`src/rtl/step_run_controller.sv`:
```
// Single-step / auto-repeat / free-run clock-enable generator for the processor,
// driven by a debounced push-button level and a run-mode slide switch.
module step_run_controller #(
  parameter int HOLD_DELAY    = 13500000,
  parameter int REPEAT_PERIOD = 2700000,
  parameter int RUN_PERIOD    = 270000,
  parameter int CNT_W         = 16
) (
  input  logic             clock27MHz,
  input  logic             resetn,
  input  logic             pb_level,
  input  logic             run_mode,
  input  logic             halt,
  output logic             step_pulse,
  output logic [CNT_W-1:0] step_count,
  output logic [1:0]       state
);

  localparam int MAX_HR = (HOLD_DELAY > REPEAT_PERIOD) ? HOLD_DELAY : REPEAT_PERIOD;
  localparam int MAX_P  = (MAX_HR > RUN_PERIOD) ? MAX_HR : RUN_PERIOD;
  localparam int TW     = (MAX_P > 2) ? $clog2(MAX_P) : 1;

  localparam logic [TW-1:0] HOLD_END   = TW'(HOLD_DELAY - 1);
  localparam logic [TW-1:0] REPEAT_END = TW'(REPEAT_PERIOD - 1);
  localparam logic [TW-1:0] RUN_END    = TW'(RUN_PERIOD - 1);

  typedef enum logic [1:0] {
    IDLE    = 2'd0,
    PRESSED = 2'd1,
    REPEAT  = 2'd2,
    RUN     = 2'd3
  } state_t;

  state_t          state_reg;
  logic [TW-1:0]   timer;
  logic            pb_prev;
  logic            rm_meta;
  logic            rm_s;
  logic            pb_rise;

  assign pb_rise = pb_level & ~pb_prev;
  assign state   = state_reg;

  // Every step decision raises step_pulse for the following cycle and bumps
  // the count at the same edge, so the two always stay in lockstep.
  always_ff @(posedge clock27MHz or negedge resetn) begin
    if (!resetn) begin
      state_reg  <= IDLE;
      timer      <= '0;
      pb_prev    <= 1'b0;
      rm_meta    <= 1'b0;
      rm_s       <= 1'b0;
      step_pulse <= 1'b0;
      step_count <= '0;
    end else begin
      rm_meta    <= run_mode;
      rm_s       <= rm_meta;
      pb_prev    <= pb_level;
      step_pulse <= 1'b0;

      if (halt) begin
        state_reg <= IDLE;
        timer     <= '0;
      end else begin
        case (state_reg)
          IDLE: begin
            timer <= '0;
            if (rm_s) begin
              state_reg <= RUN;
            end else if (pb_rise) begin
              state_reg  <= PRESSED;
              step_pulse <= 1'b1;
              step_count <= step_count + CNT_W'(1);
            end
          end

          PRESSED: begin
            if (!pb_level) begin
              state_reg <= IDLE;
              timer     <= '0;
            end else if (rm_s) begin
              state_reg <= RUN;
              timer     <= '0;
            end else if (timer == HOLD_END) begin
              state_reg  <= REPEAT;
              timer      <= '0;
              step_pulse <= 1'b1;
              step_count <= step_count + CNT_W'(1);
            end else begin
              timer <= timer + TW'(1);
            end
          end

          REPEAT: begin
            // Release wins over a timer expiring on the same edge.
            if (!pb_level) begin
              state_reg <= IDLE;
              timer     <= '0;
            end else if (rm_s) begin
              state_reg <= RUN;
              timer     <= '0;
            end else if (timer == REPEAT_END) begin
              timer      <= '0;
              step_pulse <= 1'b1;
              step_count <= step_count + CNT_W'(1);
            end else begin
              timer <= timer + TW'(1);
            end
          end

          RUN: begin
            // Leaving RUN lands in IDLE; a button still held needs a fresh press.
            if (!rm_s) begin
              state_reg <= IDLE;
              timer     <= '0;
            end else if (timer == RUN_END) begin
              timer      <= '0;
              step_pulse <= 1'b1;
              step_count <= step_count + CNT_W'(1);
            end else begin
              timer <= timer + TW'(1);
            end
          end

          default: begin
            state_reg <= IDLE;
            timer     <= '0;
          end
        endcase
      end
    end
  end

endmodule

```
`config.mk`:
```
export PLATFORM = asap7
export DESIGN_NAME = step_run_controller
export DESIGN_NICKNAME = d
export VERILOG_FILES = /design/src/rtl/step_run_controller.sv
export SDC_FILE = /design/constraint.sdc
export NUM_CORES = 1
export LEC_CHECK = 0
export BUFFER_PORTS_ARGS = -buffer_cell BUFx2_ASAP7_75t_R
export CORE_MARGIN = 1
export CORE_UTILIZATION = 30
export CORNER = TC
export CTS_CLUSTER_SIZE = 12
export DETAILED_ROUTE_END_ITERATION = 6
export HOLD_SLACK_MARGIN = 3.0
export PLACE_DENSITY = 0.5
export SETUP_SLACK_MARGIN = 20.0
export SKIP_LAST_GASP = 1
export SYNTH_ARGS = -nofsm -noshare
export SYNTH_HDL_FRONTEND = slang
export SYNTH_SLANG_ARGS = --single-unit
```
`constraint.sdc`:
```
# times in ps, capacitances in fF
create_clock -name clock27MHz -period 840 [get_ports clock27MHz]
set_input_delay 0 -clock clock27MHz [delete_from_list [all_inputs] [get_ports clock27MHz]]
set_output_delay 0 -clock clock27MHz [all_outputs]
set_load 2 [all_outputs]
```
[Word level (Yosys, flattened, before mapping)]
Index checks and enable logic that the tools add are counted.
Word-level totals
  flip-flop bits (word level): 46
  bits of input ports: 5
  output and inout bits: 19
Operators by class
  add/subtract/negate cells: 2
  eq/ne operators: 20
  muxes and demuxes: 43
  bitwise gates (word level): 3
  reduce and logical (&&, ||, !) cells: 3
Operator list (number)
  24-bit two-way mux: 9
  16-bit two-way mux: 10
  24-bit one-hot mux with 4 select lines: 1
  16-bit one-hot mux with 4 select lines: 1
  24-bit by 1-bit adder with 24-bit output (second input constant): 1
  24-bit by 19-bit == test with 1-bit output (second input constant): 1
  24-bit by 22-bit == test with 1-bit output (second input constant): 1
  24-bit == test (second input constant): 1
  2-bit inequality test (second input constant): 10
  2-bit two-way mux: 9
  16-bit by 1-bit adder with 16-bit output (second input constant): 1
  1-bit two-way mux: 11
  11-bit AND reduction: 1
  4-bit inequality test (second input constant): 2
  2-bit one-hot mux with 4 select lines: 1
  5-bit inequality test (second input constant): 1
  2-bit == test (second input constant): 2
  1-bit one-hot mux with 4 select lines: 1
  4-bit AND reduction: 1
  3-bit inequality test (second input constant): 1
  2-bit by 1-bit == test with 1-bit output (second input constant): 1
  2-bit logical NOT: 1
  1-bit NOT: 2
  1-bit bitwise AND: 1

[Depth between registers and ports, before layout]
Gate-level depths: netlist of run 1.
  depth in word-level cells: 6
  depth in mapped cells: 8
  mapped depth without buffers: 6

[Worst setup path after synthesis of run 1]
Ideal clock, no wire load.
  kind: register to register
  from: register timer[0]
  to: register timer[23]
  library setup time: 20.8 ps
  arrival: 358.7 ps
  setup slack: 460.5 ps
  stages on the path, launching flop included: 9
  buffers on the path: 2
  period minus slack after synthesis: 379.5 ps
  path through: DFFASRHQNx1 > OR4x1 > BUFx6f > OR5x1 > BUFx2 > OR3x1 > OR4x1 > XOR2x2 > AND3x1
Between the ends
  longest elaborated chain between the ends: 6
  elaborated cells on any way between the ends: 14
Ends and longest elaborated chain
  start, declared: line 35  | logic [TW-1:0] timer;
  start signal, assigned: line 90  | timer <= timer + TW'(1);
  start signal, assigned: line 107  | timer <= timer + TW'(1);
  start signal, assigned: line 121  | timer <= timer + TW'(1);
  24-bit by 1-bit adder with 24-bit output, or another cell as far along: line 90, 107, 121
  24-bit two-way mux, on equally long branches: line 102, 84
  24-bit two-way mux, on equally long branches: line 99, 81
  24-bit two-way mux, on equally long branches: line 96, 78
  24-bit one-hot mux with 4 select lines (*): line 65  | case (state_reg)
  24-bit two-way mux (*): line 61  | if (halt) begin
Every way passes the cells marked *; elsewhere a longest branch is shown, timed or not.
A chain may end at the register's enable or synchronous reset.

[Worst setup path in the final report of run 1]
Ends and elaborated chain as after synthesis.

==> results of run 1 <==
metal layers:
metal / up-vias / share of wire / track usage
M4: 12 / 0.070 / 0.01436
M2: 1439 / 0.42 / 0.1173
M7: - / 0 / 0
M1: 946 / - / -
M3: 106 / 0.49 / 0.09792
M6: 0 / 0 / 0
M5: 0 / 0.018 / 0.01211
per-stage QoR:
stage | std cells | power, uW | hold slack (ps)
2_1_floorplan | 287 | 117.0 | -21.16
3_3_place_gp | 379 | 133.4 | 5.450
3_5_place_dp | 379 | 133.6 | 5.736
4_1_cts | 401 | 171.5 | 5.979
5_1_grt | 401 | 177.2 | 7.011
6_report | 401 | 169.7 | 7.133
where the power goes:
| group | switching [uW] | total [uW] | leakage (uW) | internal (uW) |
|---|---|---|---|---|
| logic | 30.1 | 58.3 | 0.0195 | 28.2 |
| clock network | 21.4 | 37.2 | 0.000989 | 15.8 |
| registers | 10.9 | 74.2 | 0.00749 | 63.3 |
logic make-up after synthesis:
| kind of cell | count (synthesis) |
|---|---|
| AND/OR/NAND/NOR | 109 |
| flip-flops | 46 |
| buffers and inverters | 42 |
| XOR/XNOR | 23 |
| AO/OA/AOI/OAI | 21 |
| other | 1 |
final cells by class:
type                    count  area [sq um]  area share
flip-flops and latches     46         17.44      0.4024
multi-input cells         153         16.66      0.3846
repair buffers             37         2.697     0.06225
well taps                  80         2.333     0.05384
tie cells                  46         2.012     0.04643
inverters                  31         1.356     0.03129
clock buffers               6        0.6853     0.01581
clock inverters             2        0.1458    0.003365
placed cells by master, fill, tap and decap left out, types with 2 or more instances in the layout:
master	netlist	final
NOR2x1	5	5
DFFASRHQNx1	46	46
XNOR2x2	15	15
NAND2x1	14	14
BUFx2	7	37
OAI22x1	2	2
AND2x2	5	5
OAI21x1	5	5
AND4x1	25	25
AND3x1	16	16
OA211x2	2	2
XOR2x2	4	4
TIEHIx1	1	46
INVx1	31	31
OR4x1	8	8
INVx3	0	2
OR2x2	9	9
OR3x1	13	13
XNOR2x1	4	4
BUFx4	0	5
OR5x1	4	4
AND5x1	8	8
OA21x2	8	8
path summary, 6_finish.rpt:
path / endpoint / slack [ps]
max: timer[23]$_DFF_PN0_ / 392
min: step_count[10]$_DFFE_PN0P_ / 7
max reg2reg: timer[23]$_DFF_PN0_ / 392
min reg2reg: rm_s$_DFF_PN0_ / 46
max in group asynchronous: timer[7]$_DFF_PN0_ / 789
min in group clock27MHz: rm_meta$_DFF_PN0_ / 8
tightest hold or removal path, cell delays in order:
cell and delay [ps]:
BUFx2 13, BUFx2 15, BUFx2 82
what timing repair did:
| item | in CTS | in global routing |
|---|---|---|
| setup buffers | 0 | 0 |
| hold buffers | 14 | 0 |
| hold endpoints to repair | 50 | 0 |
==> flow_summary_export.csv, run 1 <==
group,metric,value,unit
worst_hold_path,hp-class,"in -> async",
sta,skew,4.382,ps
yosys,synth_common_cells,"46 x DFFASRHQNx1, 31 x INVx1, 25 x AND4x1",
clock_network,htree_levels,2,
floorplan,pin_count,24,
drt,dr_wl_m4,46,um
worst_setup_path,endpoint_kind,"flip-flop",
global_route,grt-ovfl-total,0,
worst_setup_path,critPathMaxStageDelay,86,ps
sta,setup-tns-final,0,ps
sta,setup_ws,391.6,ps
floorplan,initial_utilization,0.3081,
cells_and_area,drive_above_1_share,0.2773,
yosys,yosys.cell_count.top_type,"DFFASRHQNx1",
outcome,status,"complete, no violations",
yosys,synth-main-ff-cell,"DFFASRHQNx1",
sta,min_period,448.4,ps
drt,dr_wl_m3,320,um
yosys,synth-compound-area-share,0.06635,
worst_setup_path,crit_slowest_cell,"OAI22x1",
floorplan,die_area,169.7,sq um
yosys,synth_top_area_share,0.4780,
sta,worst_slew_pin_slew,205.4,ps
pwr,total_leakage_power,0.02798,uW
clock_network,cts_buffers,5,
worst_setup_path,critPathKind,"reg -> reg",
drt,drt_iter0_drc,81,
yosys,synth_comb_area_leader,"simple AND/OR/NAND/NOR gates",
pwr,p_per_area,3916,mW/mm^2
floorplan,chipWidth,13.03,um
clock_network,clock_sinks,46,
sta,rsz0062_at_grt,"false",
yosys,syn_avg_cell_area,0.1507,sq um
clock_network,clkTransAtPathRegs,28,ps
drt,wirelength,657,um
place,gp_congestion,0.5301,
clock_network,ctsRootBufferMaster,"BUFx4",
worst_setup_path,crit-reg2reg-launch,"timer[0]$_DFF_PN0_",
drt,vias_per_cell,6.242,
global_route,grt_pass1_wl,1.094,mm
drt,vias,2503,
drt,drc,0,
cells_and_area,final_util,0.3660,
worst_setup_path,crit_top_cell,"OR4x1",
yosys,yosys-top-cells-area,"DFFASRHQNx1 48%, AND4x1 7.0%, XNOR2x2 6.6%, AND3x1 3.8%, INVx1 3.7%",
worst_setup_path,r2r_cells,6,
run,drv_cap,0,
worst_setup_path,start_kind,"flip-flop",
clock_network,clkLatencyLatePin,58,ps
yosys,seq_area_frac_synth,0.4780,
cells_and_area,design_area,43.33,sq um
sta,max_freq,2230,MHz
sta,slew_viol_final,0,
worst_setup_path,crit_arrival,501,ps
worst_setup_path,critical_path_cell_count,6,
sta,finalHoldViolCount,0,
cells_and_area,nets,325,
worst_setup_path,required,893,ps
clock_network,cts_tree,"built",
yosys,synth_xor_area_frac,0.1027,
place,dp_slack,397.4,ps
yosys,yosys_warnings,1,
sta,period_share,0.5338,
place,dpl_cell_area,41.48,sq um
floorplan,rows,40,
yosys,synth-async-reset-ratio,1.000,
worst_setup_path,crit_path_cell_trace,"OR4x1 > OR5x1 > OR4x1 > AOI22x1 > OAI22x1 > AND3x1",
clock_network,clock_path_buffers,2,
yosys,syn-cell-area,36.48,sq um
place,place_hpwl,453.3,um
drt,dr.pass1.iters,3,
drt,drtAntennaViolNets,0,
sta,relSlewSlack,0.3583,
yosys,yosys.area.top_type,"DFFASRHQNx1",
yosys,synthAdderAreaFrac,0,
cells_and_area,num_antenna_cells,0,
worst_setup_path,setup.worst_path.start,"timer[0]$_DFF_PN0_",
clock_network,post_cts_resized,0,
yosys,synth_simple_gate_area_frac,0.2878,
drt,wl_m2,277,um
worst_setup_path,path_delay_family,"simple AND/OR/NAND/NOR gates",
worst_setup_path,critPathBufInv,0,
yosys,synth_cell_types,29,
cells_and_area,syn_to_final_growth,18.79,%
worst_setup_path,worst-path-max-fanout,24,
floorplan,core_area,118.4,sq um
drt,wl_per_cell,1.638,um
global_route,grt_max_degree,47,
cells_and_area,largest_register_ffs,24,
global_route,grt_usage,0.04940,
global_route,first_global_vias,2390,
place,portBuffers,23,
yosys,synth_seq_cells,46,
pwr,ir_drop,1.881,mV
cells_and_area,fillCellCount,594,
floorplan,die_y,13.03,um
yosys,postSynthCellCount,242,
sta,finalSetupViolCount,0,
(Power assumes the default switching activity.)
==> run 2, diff against run 1 <==
==> constraint.sdc (replaced) <==
# times in ps, capacitances in fF
create_clock -name clock27MHz -period 430 [get_ports clock27MHz]
set_input_delay 0 -clock clock27MHz [delete_from_list [all_inputs] [get_ports clock27MHz]]
set_output_delay 0 -clock clock27MHz [all_outputs]
set_load 2 [all_outputs]
==> run 2 against run 1 <==
  * Clock-buffer cell count is 2 higher
  * Clock skew is 0.35 ps lower
  * Sequential power is 94% higher
  * Core utilization is 0.79 points higher
  * First-iteration DRC count is 48% lower
  * Critical path depth is 1 higher
  * Critical path type unchanged
  * Largest power group unchanged
==> flow_summary_export.csv, run 2 (synthesis results as in run 1) <==
group,metric,value,unit
sta,rsz0062_at_grt,"false",
clock_network,ctsRootBufferMaster,"BUFx4",
floorplan,pin_count,24,
floorplan,core_area,118.4,sq um
run,drv_cap,0,
pwr,ir_drop,2.886,mV
worst_setup_path,r2r_cells,7,
sta,finalSetupViolCount,0,
worst_setup_path,r2r_slack,44,ps
pwr,p_per_area,7713,mW/mm^2
sta,whs,7.290,ps
outcome,status,"complete, no violations",
drt,drt_iter0_drc,42,
place,placed_cells,384,
place,dp_slack,29.84,ps
global_route,first_global_vias,2323,
floorplan,die_y,13.03,um
worst_hold_path,hold_path_end,"rm_meta$_DFF_PN0_",
global_route,grt_max_degree,35,
worst_setup_path,crit-reg2reg-launch,"timer[0]$_DFF_PN0_",
cells_and_area,largest_register_ffs,24,
worst_hold_path,min_path_cells,5,
clock_network,post_cts_resized,0,
cells_and_area,syn_to_final_growth,21.34,%
global_route,grt_pass1_wl,1.112,mm
sta,setup-tns-final,0,ps
sta,relSlewSlack,0.5286,
clock_network,clock_path_buffers,2,
drt,wl_per_cell,1.690,um
floorplan,rows,40,
global_route,grt_usage,0.05049,
floorplan,die_area,169.7,sq um
cells_and_area,final-instance-count-excl-fill,410,
worst_setup_path,crit_arrival,427,ps
sta,max_freq,2592,MHz
cells_and_area,final_cell_mix,"46 x DFFASRHQNx1, 46 x TIEHIx1, 41 x BUFx2",
clock_network,clkTransAtPathRegs,26,ps
sta,finalHoldViolCount,0,
sta,period_share,0.8972,
clock_network,clkLatencyLatePin,57,ps
floorplan,chipWidth,13.03,um
clock_network,cts_buffers,5,
drt,wirelength,693,um
clock_network,cts_setup_buffers,0,
cells_and_area,nets,334,
worst_hold_path,hp-class,"in -> reg",
sta,setup_ws,44.20,ps
cells_and_area,drive_above_1_share,0.2939,
worst_setup_path,worst-path-max-fanout,18,
pwr,total_leakage_power,0.02937,uW
drt,vias,2575,
drt,vias_per_cell,6.280,
sta,skew,4.031,ps
worst_hold_path,hold_start,"run_mode",
sta,slew_viol_final,0,
place,portBuffers,23,
drt,drtAntennaViolNets,0,
worst_setup_path,r2r_end,"step_count[14]$_DFFE_PN0P_",
clock_network,cts_tree,"built",
sta,worst_slew_pin_slew,150.9,ps
place,gp_congestion,0.5097,
global_route,grt-ovfl-total,0,
floorplan,initial_utilization,0.3081,
cells_and_area,num_antenna_cells,0,
drt,dr.pass1.iters,3,
worst_setup_path,start_kind,"flip-flop",
drt,drc,0,
worst_setup_path,required,471,ps
worst_setup_path,critPathKind,"reg -> reg",
clock_network,clock_sinks,46,
worst_setup_path,endpoint_kind,"flip-flop",
clock_network,htree_levels,2,
place,place_hpwl,460.7,um
sta,min_period,385.8,ps
-- run 2: changes by cell type in the layout (fill, tap and decap cells not counted), sizes merged --
cell	change
BUF	+10
INV	-2
OAI22	+1
-- run 2: critical path, stage by stage (launching register included) --
cell and delay, ps:
DFFASRHQNx1 79, OR4x1 59, OR5x1 50, OR4x1 46
AOI22x1 19, BUFx3 37, AND5x1 48, XNOR2x2 25
-- run 2: through the flow --
step	total power [uW]	util	instance area [sq um]
detailed placement	262.3	0.3541	41.92
CTS	344.6	0.3727	44.12
floorplan	228.6	-	38.45
finish	341.4	0.3739	44.26
global route	356.4	0.3739	44.26
global placement	261.7	0.3541	41.92
-- run 2: layout make-up --
cell class,instances,area [sq um]
repair buffers,45,3.353
multi-input cells,154,16.81
tie cells,46,2.012
inverters,31,1.356
clock buffers,8,0.9623
well taps,80,2.333
flip-flops and latches,46,17.44
fillers,630,74.12
-- run 2: worst max path at each step --
stage                             startpoint                          to
after floorplan           timer[0]$_DFF_PN0_         timer[23]$_DFF_PN0_
after global placement    timer[0]$_DFF_PN0_          timer[3]$_DFF_PN0_
after detailed placement  timer[0]$_DFF_PN0_          timer[2]$_DFF_PN0_
after CTS                 timer[0]$_DFF_PN0_          timer[2]$_DFF_PN0_
after global routing      timer[0]$_DFF_PN0_  step_count[15]$_DFFE_PN0P_
final                     timer[0]$_DFF_PN0_  step_count[14]$_DFFE_PN0P_
-- run 2: repair_timing --
item | CTS | global route
hold endpoints to repair | 50 | 0
endpoints found under the setup margin | 0 | 24
hold buffers | 17 | 0
-- run 2: metal layers --
| metal | routed length, um | GRT usage | up-vias |
|---|---|---|---|
| M1 | - | - | 966 |
| M6 | 0 | 0 | 0 |
| M3 | 339 | 0.09682 | 91 |
| M2 | 299 | 0.1239 | 1503 |
| M4 | 42 | 0.01531 | 15 |
| M5 | 12 | 0.01162 | 0 |
| M7 | 0 | 0 | - |
-- run 2: report_power, final --
group	switching (uW)	internal, uW	total (uW)
combinational	60.6	56.5	117
sequential	20.6	124	144
clock	39.2	40.8	80.0
==> run 3, diff against run 2 <==
--- a/config.mk
+++ b/config.mk
@@ -6,6 +6,7 @@
 export NUM_CORES = 1
 export LEC_CHECK = 0
 export BUFFER_PORTS_ARGS = -buffer_cell BUFx2_ASAP7_75t_R
+export CORE_ASPECT_RATIO = 1.4
 export CORE_MARGIN = 1
 export CORE_UTILIZATION = 30
 export CORNER = TC
==> run 3 against run 2 <==
  * Non-clock buffer count is 4 lower
  * Worst hold slack worse by 4.8 ps
  * Clock power is 8.3% lower
  * Critical path type unchanged
==> flow_summary_export.csv, run 3 (synthesis results as in run 1) <==
group,metric,value,unit
global_route,m3_usage,0.1131,
floorplan,pin_count,24,
global_route,grt-ovfl-total,0,
cells_and_area,multi_input_area,16.66,sq um
worst_setup_path,worst-path-max-fanout,16,
worst_setup_path,start_kind,"flip-flop",
cells_and_area,drive_above_1_share,0.2862,
clock_network,clock_sinks,46,
worst_setup_path,crit_top_cell,"OR4x1",
sta,setup-tns-final,0,ps
worst_setup_path,endpoint_kind,"flip-flop",
place,dp_slack,48.33,ps
sta,relSlewSlack,0.3226,
drt,drc,0,
sta,min_period,386.0,ps
floorplan,die_area,170.3,sq um
worst_setup_path,path_delay_family,"simple AND/OR/NAND/NOR gates",
floorplan,rows,48,
drt,dr.pass1.iters,4,
drt,drt_iter0_drc,99,
clock_network,ctsRootBufferMaster,"BUFx4",
place,placed_cells,399,
cells_and_area,fillCellCount,638,
clock_network,clkLatencyLatePin,59,ps
cells_and_area,num_antenna_cells,0,
pwr,total_leakage_power,0.02872,uW
clock_network,htree_levels,2,
floorplan,die_y,15.05,um
worst_setup_path,crit_arrival,429,ps
place,portBuffers,23,
worst_setup_path,crit_slowest_cell,"DFFASRHQNx1",
clock_network,clkTransAtPathRegs,27,ps
place,place_hpwl,478.5,um
global_route,busiest_layer,"M3",
global_route,grt_max_degree,47,
sta,finalHoldViolCount,0,
global_route,grt_usage,0.05154,
worst_setup_path,crit-reg2reg-launch,"timer[0]$_DFF_PN0_",
worst_setup_path,critPathMaxStageDelay,80,ps
clock_network,cts_buffers,5,
sta,finalSetupViolCount,0,
cells_and_area,final-instance-count-excl-fill,421,
floorplan,core_area,120.4,sq um
drt,vias_per_cell,5.822,
sta,rsz0062_at_grt,"false",
sta,setup_ws,44.05,ps
clock_network,post_cts_resized,0,
cells_and_area,final_cell_mix,"46 x DFFASRHQNx1, 46 x TIEHIx1, 37 x BUFx2",
cells_and_area,seq_area,17.44,sq um
worst_setup_path,required,473,ps
pwr,p_per_area,7544,mW/mm^2
worst_setup_path,crit_path_cell_trace,"OR4x1 > OR5x1 > OR4x1 > AOI22x1 > BUFx3 > AND5x1 > XNOR2x2",
sta,skew,4.275,ps
outcome,status,"complete, no violations",
sta,whs,2.488,ps
global_route,m4_usage,0.01547,
global_route,grtUsagem2,0.1040,
sta,max_freq,2591,MHz
sta,period_share,0.8976,
worst_setup_path,setup.worst_path.start,"timer[0]$_DFF_PN0_",
drt,drtAntennaViolNets,0,
floorplan,chipWidth,11.32,um
cells_and_area,nets,329,
drt,wirelength,687,um
sta,worst_slew_pin_slew,216.8,ps
worst_setup_path,critPathBufInv,1,
worst_setup_path,critPathKind,"reg -> reg",
sta,slew_viol_final,0,
place,gp_congestion,0.5037,
floorplan,initial_utilization,0.3031,
drt,vias,2451,
clock_network,clock_path_buffers,2,
global_route,first_global_vias,2406,
drt,wl_per_cell,1.632,um
pwr,power,333.1,uW
clock_network,cts_tree,"built",
run,drv_cap,0,
cells_and_area,largest_register_ffs,24,
pwr,ir_drop,1.985,mV
global_route,grt_pass1_wl,1.126,mm
cells_and_area,syn_to_final_growth,21.02,%
worst_hold_path,hp-class,"in -> async",
run 3: timing repair:
| action | CTS | global route |
|---|---|---|
| endpoints found under the hold margin | 50 | 0 |
| setup buffers | 0 | 0 |
| endpoints found under the setup margin | 0 | 0 |
| hold buffers | 14 | 0 |
run 3: area by class of cell:
cell class / instances / share of cell area
clock inverters: 2 / 0.003303
clock buffers: 6 / 0.01552
well taps: 96 / 0.06341
flip-flops and latches: 46 / 0.3950
tie cells: 46 / 0.04557
inverters: 31 / 0.03071
repair buffers: 41 / 0.06902
multi-input cells: 153 / 0.3775
run 3: stage by stage:
stage	util	area, sq um
finish	0.3668	44.15
global route	0.3668	44.15
CTS	0.3668	44.15
detailed placement	0.3514	42.30
global placement	0.3514	42.30
floorplan	-	38.45
run 3: per-layer routing:
layer	vias up	share of wire	wire (um)
M1	955	-	-
M2	1396	0.37	253
M3	81	0.55	376
M4	17	0.058	40
M5	2	0.025	17
M6	0	0	0
M7	-	0	0
run 3: tightest hold or removal path, cell delays in order:
cell and delay [ps]:
BUFx2 13, BUFx2 15, BUFx2 78
run 3: worst paths after layout:
kind,slack (ps),endpoint,depth (start not counted)
worst min register to register,47,rm_s$_DFF_PN0_,1
max in group asynchronous,378,step_count[7]$_DFFE_PN0P_,3
min in group clock27MHz,6,rm_meta$_DFF_PN0_,5
worst max register to register,44,step_count[8]$_DFFE_PN0P_,7
worst min-delay path,2,step_count[0]$_DFFE_PN0P_,3
worst max-delay path,44,step_count[8]$_DFFE_PN0P_,7
run 3: where the power goes:
group | total, uW | leakage [uW] | internal, uW | switching [uW]
Sequential | 145 | 0.00749 | 124 | 21.1
Clock | 73.4 | 0.000989 | 30.8 | 42.6
Combinational | 115 | 0.0202 | 55.7 | 59.2
